===== src/rtl/insn_loader.sv =====
// insn_loader: boot loader that parses a little-endian byte stream (word count N,
// then N 32-bit words) and writes the words to instruction memory from address 0.
// The CPU is held in reset until the program is loaded; ebreak re-arms the loader.
module insn_loader #(
  parameter int ADDR_WIDTH = 12,
  parameter int MAX_WORDS  = 4096
) (
  input  logic                  clk_i,
  input  logic                  rstn_i,
  input  logic                  byte_valid_i,
  input  logic [7:0]            byte_i,
  output logic                  byte_ready_o,
  input  logic                  ebreak_i,
  output logic                  insn_mem_wen_o,
  output logic [ADDR_WIDTH-1:0] insn_mem_waddr_o,
  output logic [31:0]           insn_o,
  output logic                  cpu_rstn_o,
  output logic                  done_o,
  output logic                  err_o
);

  localparam logic [1:0]  ST_HDR  = 2'd0;
  localparam logic [1:0]  ST_LOAD = 2'd1;
  localparam logic [1:0]  ST_RUN  = 2'd2;
  localparam logic [1:0]  ST_ERR  = 2'd3;
  localparam logic [31:0] MAX_N   = 32'(MAX_WORDS);

  logic [1:0]            state_r;
  logic [1:0]            state_nxt_s;
  logic [1:0]            byte_cnt_r;
  logic [31:0]           asm_r;
  logic [31:0]           n_r;
  logic [ADDR_WIDTH-1:0] idx_r;
  logic                  ready_r;
  logic                  err_r;
  logic                  wen_r;
  logic [ADDR_WIDTH-1:0] waddr_r;
  logic [31:0]           insn_r;
  logic                  run_r;

  logic                  xfer_s;
  logic                  word_done_s;
  logic [31:0]           word_s;
  logic                  last_word_s;
  logic                  rearm_s;

  assign xfer_s      = byte_valid_i & ready_r;
  assign word_done_s = xfer_s & (byte_cnt_r == 2'd3);
  // The completing byte lands in the top lane; lower lanes are already assembled.
  assign word_s      = {byte_i, asm_r[23:0]};
  assign last_word_s = (({{(32-ADDR_WIDTH){1'b0}}, idx_r} + 32'd1) == n_r);
  assign rearm_s     = (state_r == ST_RUN) & ebreak_i;

  // Next-state selection for the header / load / run / error sequence.
  always_comb begin
    state_nxt_s = state_r;
    case (state_r)
      ST_HDR: begin
        if (word_done_s) begin
          if (word_s == 32'd0) begin
            state_nxt_s = ST_RUN;
          end else if (word_s > MAX_N) begin
            state_nxt_s = ST_ERR;
          end else begin
            state_nxt_s = ST_LOAD;
          end
        end else begin
          state_nxt_s = ST_HDR;
        end
      end
      ST_LOAD: begin
        if (word_done_s && last_word_s) begin
          state_nxt_s = ST_RUN;
        end else begin
          state_nxt_s = ST_LOAD;
        end
      end
      ST_RUN: begin
        if (ebreak_i) begin
          state_nxt_s = ST_HDR;
        end else begin
          state_nxt_s = ST_RUN;
        end
      end
      ST_ERR:  state_nxt_s = ST_ERR;
      default: state_nxt_s = ST_HDR;
    endcase
  end

  // State register plus ready/error flags registered from the next state so they
  // change on the same edge as the state itself.
  always_ff @(posedge clk_i or negedge rstn_i) begin
    if (!rstn_i) begin
      state_r <= ST_HDR;
      ready_r <= 1'b1;
      err_r   <= 1'b0;
    end else begin
      state_r <= state_nxt_s;
      ready_r <= (state_nxt_s == ST_HDR) || (state_nxt_s == ST_LOAD);
      err_r   <= (state_nxt_s == ST_ERR);
    end
  end

  // Byte assembly, word count capture and word index tracking.
  always_ff @(posedge clk_i or negedge rstn_i) begin
    if (!rstn_i) begin
      byte_cnt_r <= 2'd0;
      asm_r      <= 32'd0;
      n_r        <= 32'd0;
      idx_r      <= '0;
    end else if (rearm_s) begin
      byte_cnt_r <= 2'd0;
      asm_r      <= 32'd0;
      n_r        <= 32'd0;
      idx_r      <= '0;
    end else if (xfer_s) begin
      byte_cnt_r <= byte_cnt_r + 2'd1;
      asm_r[{byte_cnt_r, 3'b000} +: 8] <= byte_i;
      if (word_done_s && (state_r == ST_HDR)) begin
        n_r   <= word_s;
        idx_r <= '0;
      end else if (word_done_s && (state_r == ST_LOAD)) begin
        idx_r <= idx_r + 1'b1;
      end
    end
  end

  // Instruction-memory write port: one-cycle enable, address/data held otherwise.
  always_ff @(posedge clk_i or negedge rstn_i) begin
    if (!rstn_i) begin
      wen_r   <= 1'b0;
      waddr_r <= '0;
      insn_r  <= 32'd0;
    end else if (word_done_s && (state_r == ST_LOAD)) begin
      wen_r   <= 1'b1;
      waddr_r <= idx_r;
      insn_r  <= word_s;
    end else begin
      wen_r   <= 1'b0;
    end
  end

  // CPU release lags entry into RUN by one cycle and drops as soon as ebreak re-arms.
  always_ff @(posedge clk_i or negedge rstn_i) begin
    if (!rstn_i) begin
      run_r <= 1'b0;
    end else begin
      run_r <= (state_r == ST_RUN) && !ebreak_i;
    end
  end

  assign byte_ready_o     = ready_r;
  assign err_o            = err_r;
  assign insn_mem_wen_o   = wen_r;
  assign insn_mem_waddr_o = waddr_r;
  assign insn_o           = insn_r;
  assign cpu_rstn_o       = run_r;
  assign done_o           = run_r;

endmodule


===== config.mk =====
export PLATFORM = ihp-sg13g2
export DESIGN_NAME = insn_loader
export DESIGN_NICKNAME = d
export VERILOG_FILES = /design/src/rtl/insn_loader.sv
export SDC_FILE = /design/constraint.sdc
export NUM_CORES = 1
export LEC_CHECK = 0
export ABC_AREA = 0
export ABC_CLOCK_PERIOD_IN_PS = 2200
export BUFFER_PORTS_ARGS = -buffer_cell sg13g2_buf_2
export CAP_MARGIN = 25
export CORE_UTILIZATION = 60
export CTS_BUF_LIST = sg13g2_buf_8
export DETAILED_ROUTE_END_ITERATION = 8
export PLACE_DENSITY = 0.94
export SYNTH_ARGS = -nofsm -noshare
export SYNTH_HDL_FRONTEND = slang
export SYNTH_SLANG_ARGS = --single-unit

===== constraint.sdc =====
create_clock -name clk_i -period 2.2 [get_ports clk_i]
set_clock_uncertainty 0.15 [all_clocks]
set_input_delay 0.44 -clock clk_i [delete_from_list [all_inputs] [get_ports clk_i]]
set_output_delay 0.44 -clock clk_i [all_outputs]
set_load 0.05 [all_outputs]

# Word-level counts from Yosys, hierarchy flattened
# Index checks and enable logic that the tools add are counted.
# classes
n_addsub,4
magnitude_cmp,1
n_eq_ne,7
n_shift,2
mux,19
bitwise_logic,3
reduce_logical,14
# ops
operator,n
32-bit 2-to-1 mux,5
12-bit 2-to-1 mux,4
32-bit bitwise mux,1
13-bit by 32-bit == test with 1-bit output,1
32-bit by 13-bit greater-than comparator with 1-bit output (second input constant),1
32-bit logical NOT,1
8-bit by 7-bit variable shift with 32-bit output (first input constant),1
8-bit by 7-bit variable part select with 32-bit output,1
2-bit 2-to-1 mux,7
12-bit by 1-bit adder with 13-bit output (second input constant),1
12-bit by 1-bit adder with 12-bit output (second input constant),1
2-bit == test (second input constant),4
2-bit one-hot mux with 4 select lines,1
5-bit negator with 7-bit output,1
2-bit by 1-bit == test with 1-bit output (second input constant),2
1-bit logical AND,4
2-bit logical NOT,2
2-bit AND reduction,2
2-bit nonzero test,2
1-bit bitwise AND,3
3-bit nonzero test,1
2-bit by 1-bit adder with 2-bit output (second input constant),1
1-bit logical NOT,1
1-bit logical OR,1
1-bit 2-to-1 mux,1
# totals
reg_bits,128
in_bits,12
out_inout_bits,49
elab_cells,61

# Longest topological paths before layout
# Gate-level depths: netlist (run 1).
# depth
word_depth,7
ltp_mapped,8
ltp_nobuf,7

# Worst setup path after synthesis (run 1)
# No wires, ideal clock.
# synth_path
kind,input to register
start,input port byte_valid_i
end,register idx_r[10]
setup_ns,0.129
arrival_ns,1.265
t_required_ns,1.921
path_slack_ns,0.656
stages,8
n_path_buf,3
cell_sequence,nor2b_2 > nand4_1 > buf_1 > buf_1 > buf_1 > nor2_1 > o21ai_1 > o21ai_1
# synth_between
elab_chain_len,6
word_cells_on_any_way,10
cone_classes,mux (3); bitwise (2); reduce/logical (5)
# synth_rtl
element,line_no,text
"start, declared",10,"input logic byte_valid_i,"
1-bit bitwise AND *,47,assign xfer_s = byte_valid_i & ready_r;
1-bit bitwise AND,48,assign word_done_s = xfer_s & (byte_cnt_r == 2'd3);
1-bit logical AND,119,if (word_done_s && (state_r == ST_HDR)) begin
12-bit 2-to-1 mux,119,
12-bit 2-to-1 mux,116,end else if (xfer_s) begin
12-bit 2-to-1 mux,111,end else if (rearm_s) begin
"end signal, assigned",123,idx_r <= idx_r + 1'b1;
"end, declared",33,logic [ADDR_WIDTH-1:0] idx_r;
# Mark *: on every way between the ends. The rest lies on a longest branch, timed or not. The select of a mux whose other input is x is not followed.
# A chain may end at the register's enable or synchronous reset.

# Final worst setup path (run 1)
# layout_path
start,register byte_cnt_r[1]
end,register insn_r[4] (netlist: insn_o[4])
# layout_between
elab_chain_len,3
# layout_rtl
element,line_no,text
"start, declared",30,logic [1:0] byte_cnt_r;
"start signal, assigned",117,byte_cnt_r <= byte_cnt_r + 2'd1;
2-bit == test,48,
1-bit bitwise AND,48,
1-bit logical AND,134,end else if (word_done_s && (state_r == ST_LOAD)) begin
"end signal, assigned",137,insn_r <= word_s;
"end, declared",38,logic [31:0] insn_r;
# Every way passes these cells.

==> results of run 1 <==
-- path summary, 6_finish.rpt --
check	from	endpoint	slack, ns	cells past startpoint
max	byte_cnt_r[1]	insn_o[4]	0.35	7
min	insn_mem_waddr_o[7]	insn_mem_waddr_o[7]	0.13	2
max reg2reg	byte_cnt_r[1]	insn_o[4]	0.35	7
min reg2reg	insn_mem_waddr_o[7]	insn_mem_waddr_o[7]	0.13	2
max in group asynchronous	rstn_i	asm_r[19]	1.09	3
min in group asynchronous	rstn_i	insn_o[13]	0.47	2
-- cell usage after synthesis (2+ instances only) --
| master | n | area share |
|---|---|---|
| dfrbpq_1 | 120 | 0.59 |
| nand2_1 | 95 | 0.069 |
| a21oi_1 | 56 | 0.051 |
| mux2_1 | 54 | 0.099 |
| o21ai_1 | 29 | 0.026 |
| buf_1 | 27 | 0.020 |
| nor2_1 | 16 | 0.012 |
| nand2b_1 | 15 | 0.014 |
| nor4_1 | 14 | 0.015 |
| and2_1 | 13 | 0.012 |
| inv_1 | 11 | 0.0060 |
| xnor2_1 | 11 | 0.016 |
| nor2b_1 | 9 | 0.0082 |
| nand3_1 | 7 | 0.0064 |
| nand4_1 | 7 | 0.0077 |
| buf_2 | 6 | 0.0055 |
| nand3b_1 | 5 | 0.0064 |
| xor2_1 | 5 | 0.0073 |
| a22oi_1 | 3 | 0.0033 |
| nor3_1 | 3 | 0.0027 |
| a221oi_1 | 2 | 0.0029 |
| buf_8 | 2 | 0.0047 |
| nor3_2 | 2 | 0.0033 |
| or2_1 | 2 | 0.0018 |
-- report_power, final --
part	internal [W]	switching [W]
logic	0.000847	0.00125
clock network	0.00164	0.000775
registers	0.00411	0.000476
-- kinds of logic after synthesis --
| group | Yosys count |
|---|---|
| buffers and inverters | 47 |
| AOI/OAI and AO/OA | 91 |
| DFF | 120 |
| xor gates and xnor gates | 16 |
| muxes | 54 |
| and+or+nand+nor | 192 |
-- cell type report --
class	instances	area, um^2	area share
flip-flops and latches	120	5880	0.498
multi-input cells	353	3690	0.313
clock buffers	49	1160	0.0979
repair buffers	118	971	0.0822
inverters	11	59.9	0.00507
clock inverters	8	43.5	0.00369
-- metrics by stage --
step,hold slack [ns],cells,total power [W],setup slack (ns),area (um^2)
2_1_floorplan,0.127,520,0.00593,0.656,9940
3_5_place_dp,0.128,602,0.00655,0.251,10600
6_report,0.129,659,0.00909,0.351,11800
3_3_place_gp,0.123,602,0.00644,0.346,10600
5_1_grt,0.146,659,0.00941,0.248,11800
4_1_cts,0.135,659,0.00907,0.394,11800
-- worst reg2reg max path, delay by kind of cell (launching register included) --
family	cells	stage delay [ns]
DFF	1	0.28
muxes	1	0.18
and+or+nand+nor	2	0.39
buffers and inverters	4	0.73
-- layer usage --
metal	track usage	wire [um]	vias up
Metal1	-	-	2147
Metal5	0	36	-
Metal3	0.162	8990	350
Metal4	0.0127	2170	10
Metal2	0.299	10900	2241
-- sequential cells by signal, indices dropped and copies added, names as in the netlist --
signal / count
insn_mem_waddr_o: 12
n_r: 32
insn_mem_wen_o: 1
byte_cnt_r: 2
insn_o: 32
byte_ready_o: 1
err_o: 1
cpu_rstn_o: 1
state_r: 2
asm_r: 24
idx_r: 12
==> results.json, run 1 <==
{
  "status": "complete, but fails checks",
  "violations": "max-fanout violations",
  "critPathTopFamily": "buffers and inverters",
  "cts_root_buffer": "buf_8",
  "tns_ns": 0,
  "place_congestion": 0.500,
  "postCtsSetupRepairBufs": 0,
  "grt_max_degree": 17,
  "synth-xor-area-share": 0.0234,
  "grt_setup_unrepaired": "false",
  "holdBufCountCts": 0,
  "core_area_um2": 16000,
  "dp_hpwl_um": 13700,
  "dr.first_iter.drc_count": 537,
  "final_cell_mix": "120 x dfrbpq_1, 95 x nand2_1, 63 x buf_2",
  "cp.required_ns": 2.22,
  "fill_cells": 576,
  "tightest_slew_ns": 0.515,
  "drv_cap": 0,
  "drv_fanout": 1,
  "fin_nets": 665,
  "synthFlopType": "dfrbpq_1",
  "postRouteAntennaNets": 0,
  "muxShareOfSynthArea": 0.0985,
  "die_h_um": 164,
  "yosys.area_share.simple": 0.165,
  "clkSinkCount": 120,
  "mostFrequentLayoutCell": "dfrbpq_1",
  "cp_cell_sequence": "nor2b_1 -> nand4_1 -> buf_1 -> buf_1 -> buf_1 -> buf_1 -> mux2_1",
  "clkLatencyLatePin_ns": 0.30,
  "drcViolationCount": 0,
  "start_kind": "flop",
  "ios": 61,
  "yosysWarnings": 1,
  "drive_gt1_frac": 0.176,
  "die_width_um": 164,
  "syn_avg_cell_area_um2": 19.1,
  "grt_usage": 0.114,
  "setup_violations": 0,
  "fmax_mhz": 541,
  "cpPeakStageDelay_ns": 0.28,
  "nWellTaps": 0,
  "synth_comb_area_leader": "simple AND/OR/NAND/NOR gates",
  "cpMostUsedCell": "buf_1",
  "synth_cell_type_count": 30,
  "cp_data_arrival_time_ns": 1.87,
  "port_buffers": 60,
  "relSlewSlack": 0.795,
  "final_max_slew_viol_count": 0,
  "cp_num_buf_inv": 4,
  "start_util": 0.622,
  "antenna_found_initial": 0,
  "synth_cells": 520,
  "path_max_fanout": 7,
  "synth_compound_area_frac": 0.0850,
  "post_cts_resized": 0,
  "utilization": 0.738,
  "first_global_vias": 4681,
  "numCtsBuffers": 49,
  "hold_viol_final": 0,
  "placementRows": 33,
  "min_path_type": "reg -> reg",
  "cts_buffer_depth": 3,
  "fin_crit_sh": 0.840,
  "htree_levels": 5,
  "dieArea_um2": 26800,
  "fin_crit_ns": 1.85,
  "critical_path_class": "reg -> reg",
  "leakage_nw": 368,
  "grt_pass1_wl_um": 34400,
  "grt-ovfl-total": 0,
  "dr.pass1.iters": 5,
  "route.vias.total": 4748,
  "synth-seq-area-share": 0.591,
  "end_kind": "flop",
  "syn_nets": 532,
  "antennaDiodeCount": 0,
  "routedWlPerCell_um": 33.5,
  "areaGrowthSynthToFinish_pct": 18.7,
  "vias_per_cell": 7.20,
  "vdd_drop_max_v": 0.0111,
  "synth-seq-cells": 120,
  "cts_tree": "built",
  "crit_slowest_cell": "dfrbpq_1",
  "netlist_area_um2": 9940,
  "power_density_nw_per_um2": 771,
  "clkSlewWorstSetupHoldPaths_ns": 0.03,
  "wirelength_um": 22100
}
No activity file was read; power rests on OpenSTA's default activity.
==> run 2, diff against run 1 <==
Settings changed: ABC_CLOCK_PERIOD_IN_PS 2200 to 1600, CORE_UTILIZATION 60 to 54, PLACE_DENSITY 0.94 to 0.9.
Clock period 2.2 ns to 1.6 ns, I/O delays scaled along.
==> run 2 against run 1 <==
The flow still finishes with violations (max-fanout violations); cell area is 2.2% higher; hold slack worse by 0.053 ns; highest routed layer unchanged; sequential share of layout area is 1.0 points lower; combinational power is 39% higher; fmax is 18% higher; global-route usage is 1.5 points lower; first-iteration DRC count is 30% lower.
==> results.json, run 2 (synthesis results as in run 1) <==
{
  "switchingPower_w": 0.00335,
  "dp_hpwl_um": 14800,
  "ff_latch_area_um2": 5880,
  "p_clk_frac": 0.263,
  "hold_viol_final": 0,
  "multiInputGateArea_um2": 3720,
  "min_path_type": "in -> reg",
  "antenna_found_initial": 0,
  "leakage_nw": 470,
  "setup_violations": 0,
  "grt_usage": 0.0992,
  "fin_nets": 694,
  "vdd_drop_max_v": 0.0144,
  "mostFrequentLayoutCell": "dfrbpq_1",
  "areaGrowthSynthToFinish_pct": 21.3,
  "route.vias.total": 4646,
  "grt_max_degree": 17,
  "dr.first_iter.drc_count": 374,
  "final_cell_mix": "118 x dfrbpq_1, 95 x nand2_1, 74 x buf_1",
  "grt-ovfl-total": 0,
  "clkSinkCount": 120,
  "numCtsBuffers": 49,
  "cp.required_ns": 1.61,
  "clkLatencyLatePin_ns": 0.30,
  "routedWlPerCell_um": 30.6,
  "nWellTaps": 0,
  "combPwrFrac": 0.235,
  "antennaDiodeCount": 0,
  "place_congestion": 0.493,
  "postRouteAntennaNets": 0,
  "vias_per_cell": 6.75,
  "worst_slack_ns": 0.0314,
  "placementRows": 35,
  "cts_tree": "built",
  "dpl_worst_slack_ns": -0.0831,
  "power_density_nw_per_um2": 1030,
  "cp_data_arrival_time_ns": 1.58,
  "fin_crit_sh": 0.980,
  "wl_metal2_um": 11000,
  "power.internal_w": 0.00910,
  "tightest_slew_ns": 0.370,
  "relSlewSlack": 0.852,
  "holdBufCountCts": 0,
  "core_area_um2": 17900,
  "metal4_length_um": 1650,
  "utilization": 0.674,
  "fin_crit_ns": 1.57,
  "fmax_mhz": 638,
  "port_buffers": 60,
  "die_h_um": 171,
  "cts_buffer_depth": 3,
  "path_max_fanout": 4,
  "drcViolationCount": 0,
  "seqPwrFrac": 0.502,
  "drive_gt1_frac": 0.190,
  "clkSlewWorstSetupHoldPaths_ns": 0.02,
  "htree_levels": 5,
  "ios": 61,
  "worst_hold_slack_ns": 0.0760,
  "wl_metal3_um": 8330,
  "start_util": 0.555,
  "first_global_vias": 4564,
  "grt_setup_unrepaired": "true",
  "end_kind": "flop",
  "die_width_um": 171,
  "wirelength_um": 21000,
  "final_max_slew_viol_count": 0,
  "critical_path_class": "reg -> reg",
  "drv_fanout": 1,
  "dieArea_um2": 29100,
  "status": "complete, but fails checks",
  "dr.pass1.iters": 6,
  "violations": "max-fanout violations",
  "fill_cells": 740,
  "cts_root_buffer": "buf_8",
  "grt_pass1_wl_um": 32400,
  "drv_cap": 0,
  "start_kind": "flop",
  "power_switching_share": 0.269
}
-- run 2: final cells by class --
type	instances	share of cell area
sequential	120	0.488
multi-input combinational	353	0.308
timing repair buffer	147	0.0999
clock buffer	49	0.0958
inverter	11	0.00511
clock inverter	8	0.00361
-- run 2: critical path, stage by stage, from the launching register on --
cell	delay, ns
dfrbpq_1	0.18
nand4_1	0.14
buf_2	0.12
nor3_2	0.18
buf_1	0.12
mux2_1	0.10
a221oi_1	0.05
nor4_2	0.25
nand2b_1	0.14
-- run 2: worst paths after layout --
check                                     from  slack (ns)  cells after the start                   to
max                                   idx_r[3]        0.03                      8         byte_ready_o
min                                   ebreak_i        0.08                      2           cpu_rstn_o
max reg2reg                           idx_r[3]        0.03                      8         byte_ready_o
min reg2reg                insn_mem_waddr_o[4]        0.13                      2  insn_mem_waddr_o[4]
max in group asynchronous               rstn_i        0.66                      3        byte_cnt_r[1]
min in group asynchronous               rstn_i        0.29                      2              n_r[26]
-- run 2: power by group through the flow --
stage | combinational, W | sequential, W | clock, W
after detailed placement | 0.00286 | 0.00624 | 0
after floorplan | 0.00144 | 0.00672 | 0
after global placement | 0.00273 | 0.00620 | 0
final | 0.00292 | 0.00625 | 0.00328
after CTS | 0.00292 | 0.00624 | 0.00328
after global routing | 0.00313 | 0.00635 | 0.00344
-- run 2: through the flow --
stage	total power, W	setup TNS (ns)	std cells	cell area (um^2)
6_report	0.0125	0	688	12100
5_1_grt	0.0129	-0.268	688	12100
4_1_cts	0.0124	0	684	12000
3_5_place_dp	0.00910	-0.290	626	10800
3_3_place_gp	0.00892	0	626	10800
2_1_floorplan	0.00816	0	520	9940
-- run 2: what timing repair did --
| action | in CTS | in global routing |
|---|---|---|
| setup endpoints to repair | 2 | 6 |
| gates resized for setup | 0 | 6 |
| pin swaps | 1 | 6 |
| setup buffers | 1 | 4 |
-- run 2: routing by layer --
metal / vias to the layer above / track usage / part of all wire
Metal2: 2159 / 0.268 / 0.52
Metal3: 265 / 0.138 / 0.40
Metal5: - / 0 / 0.0011
Metal1: 2220 / - / -
Metal4: 2 / 0.00641 / 0.078
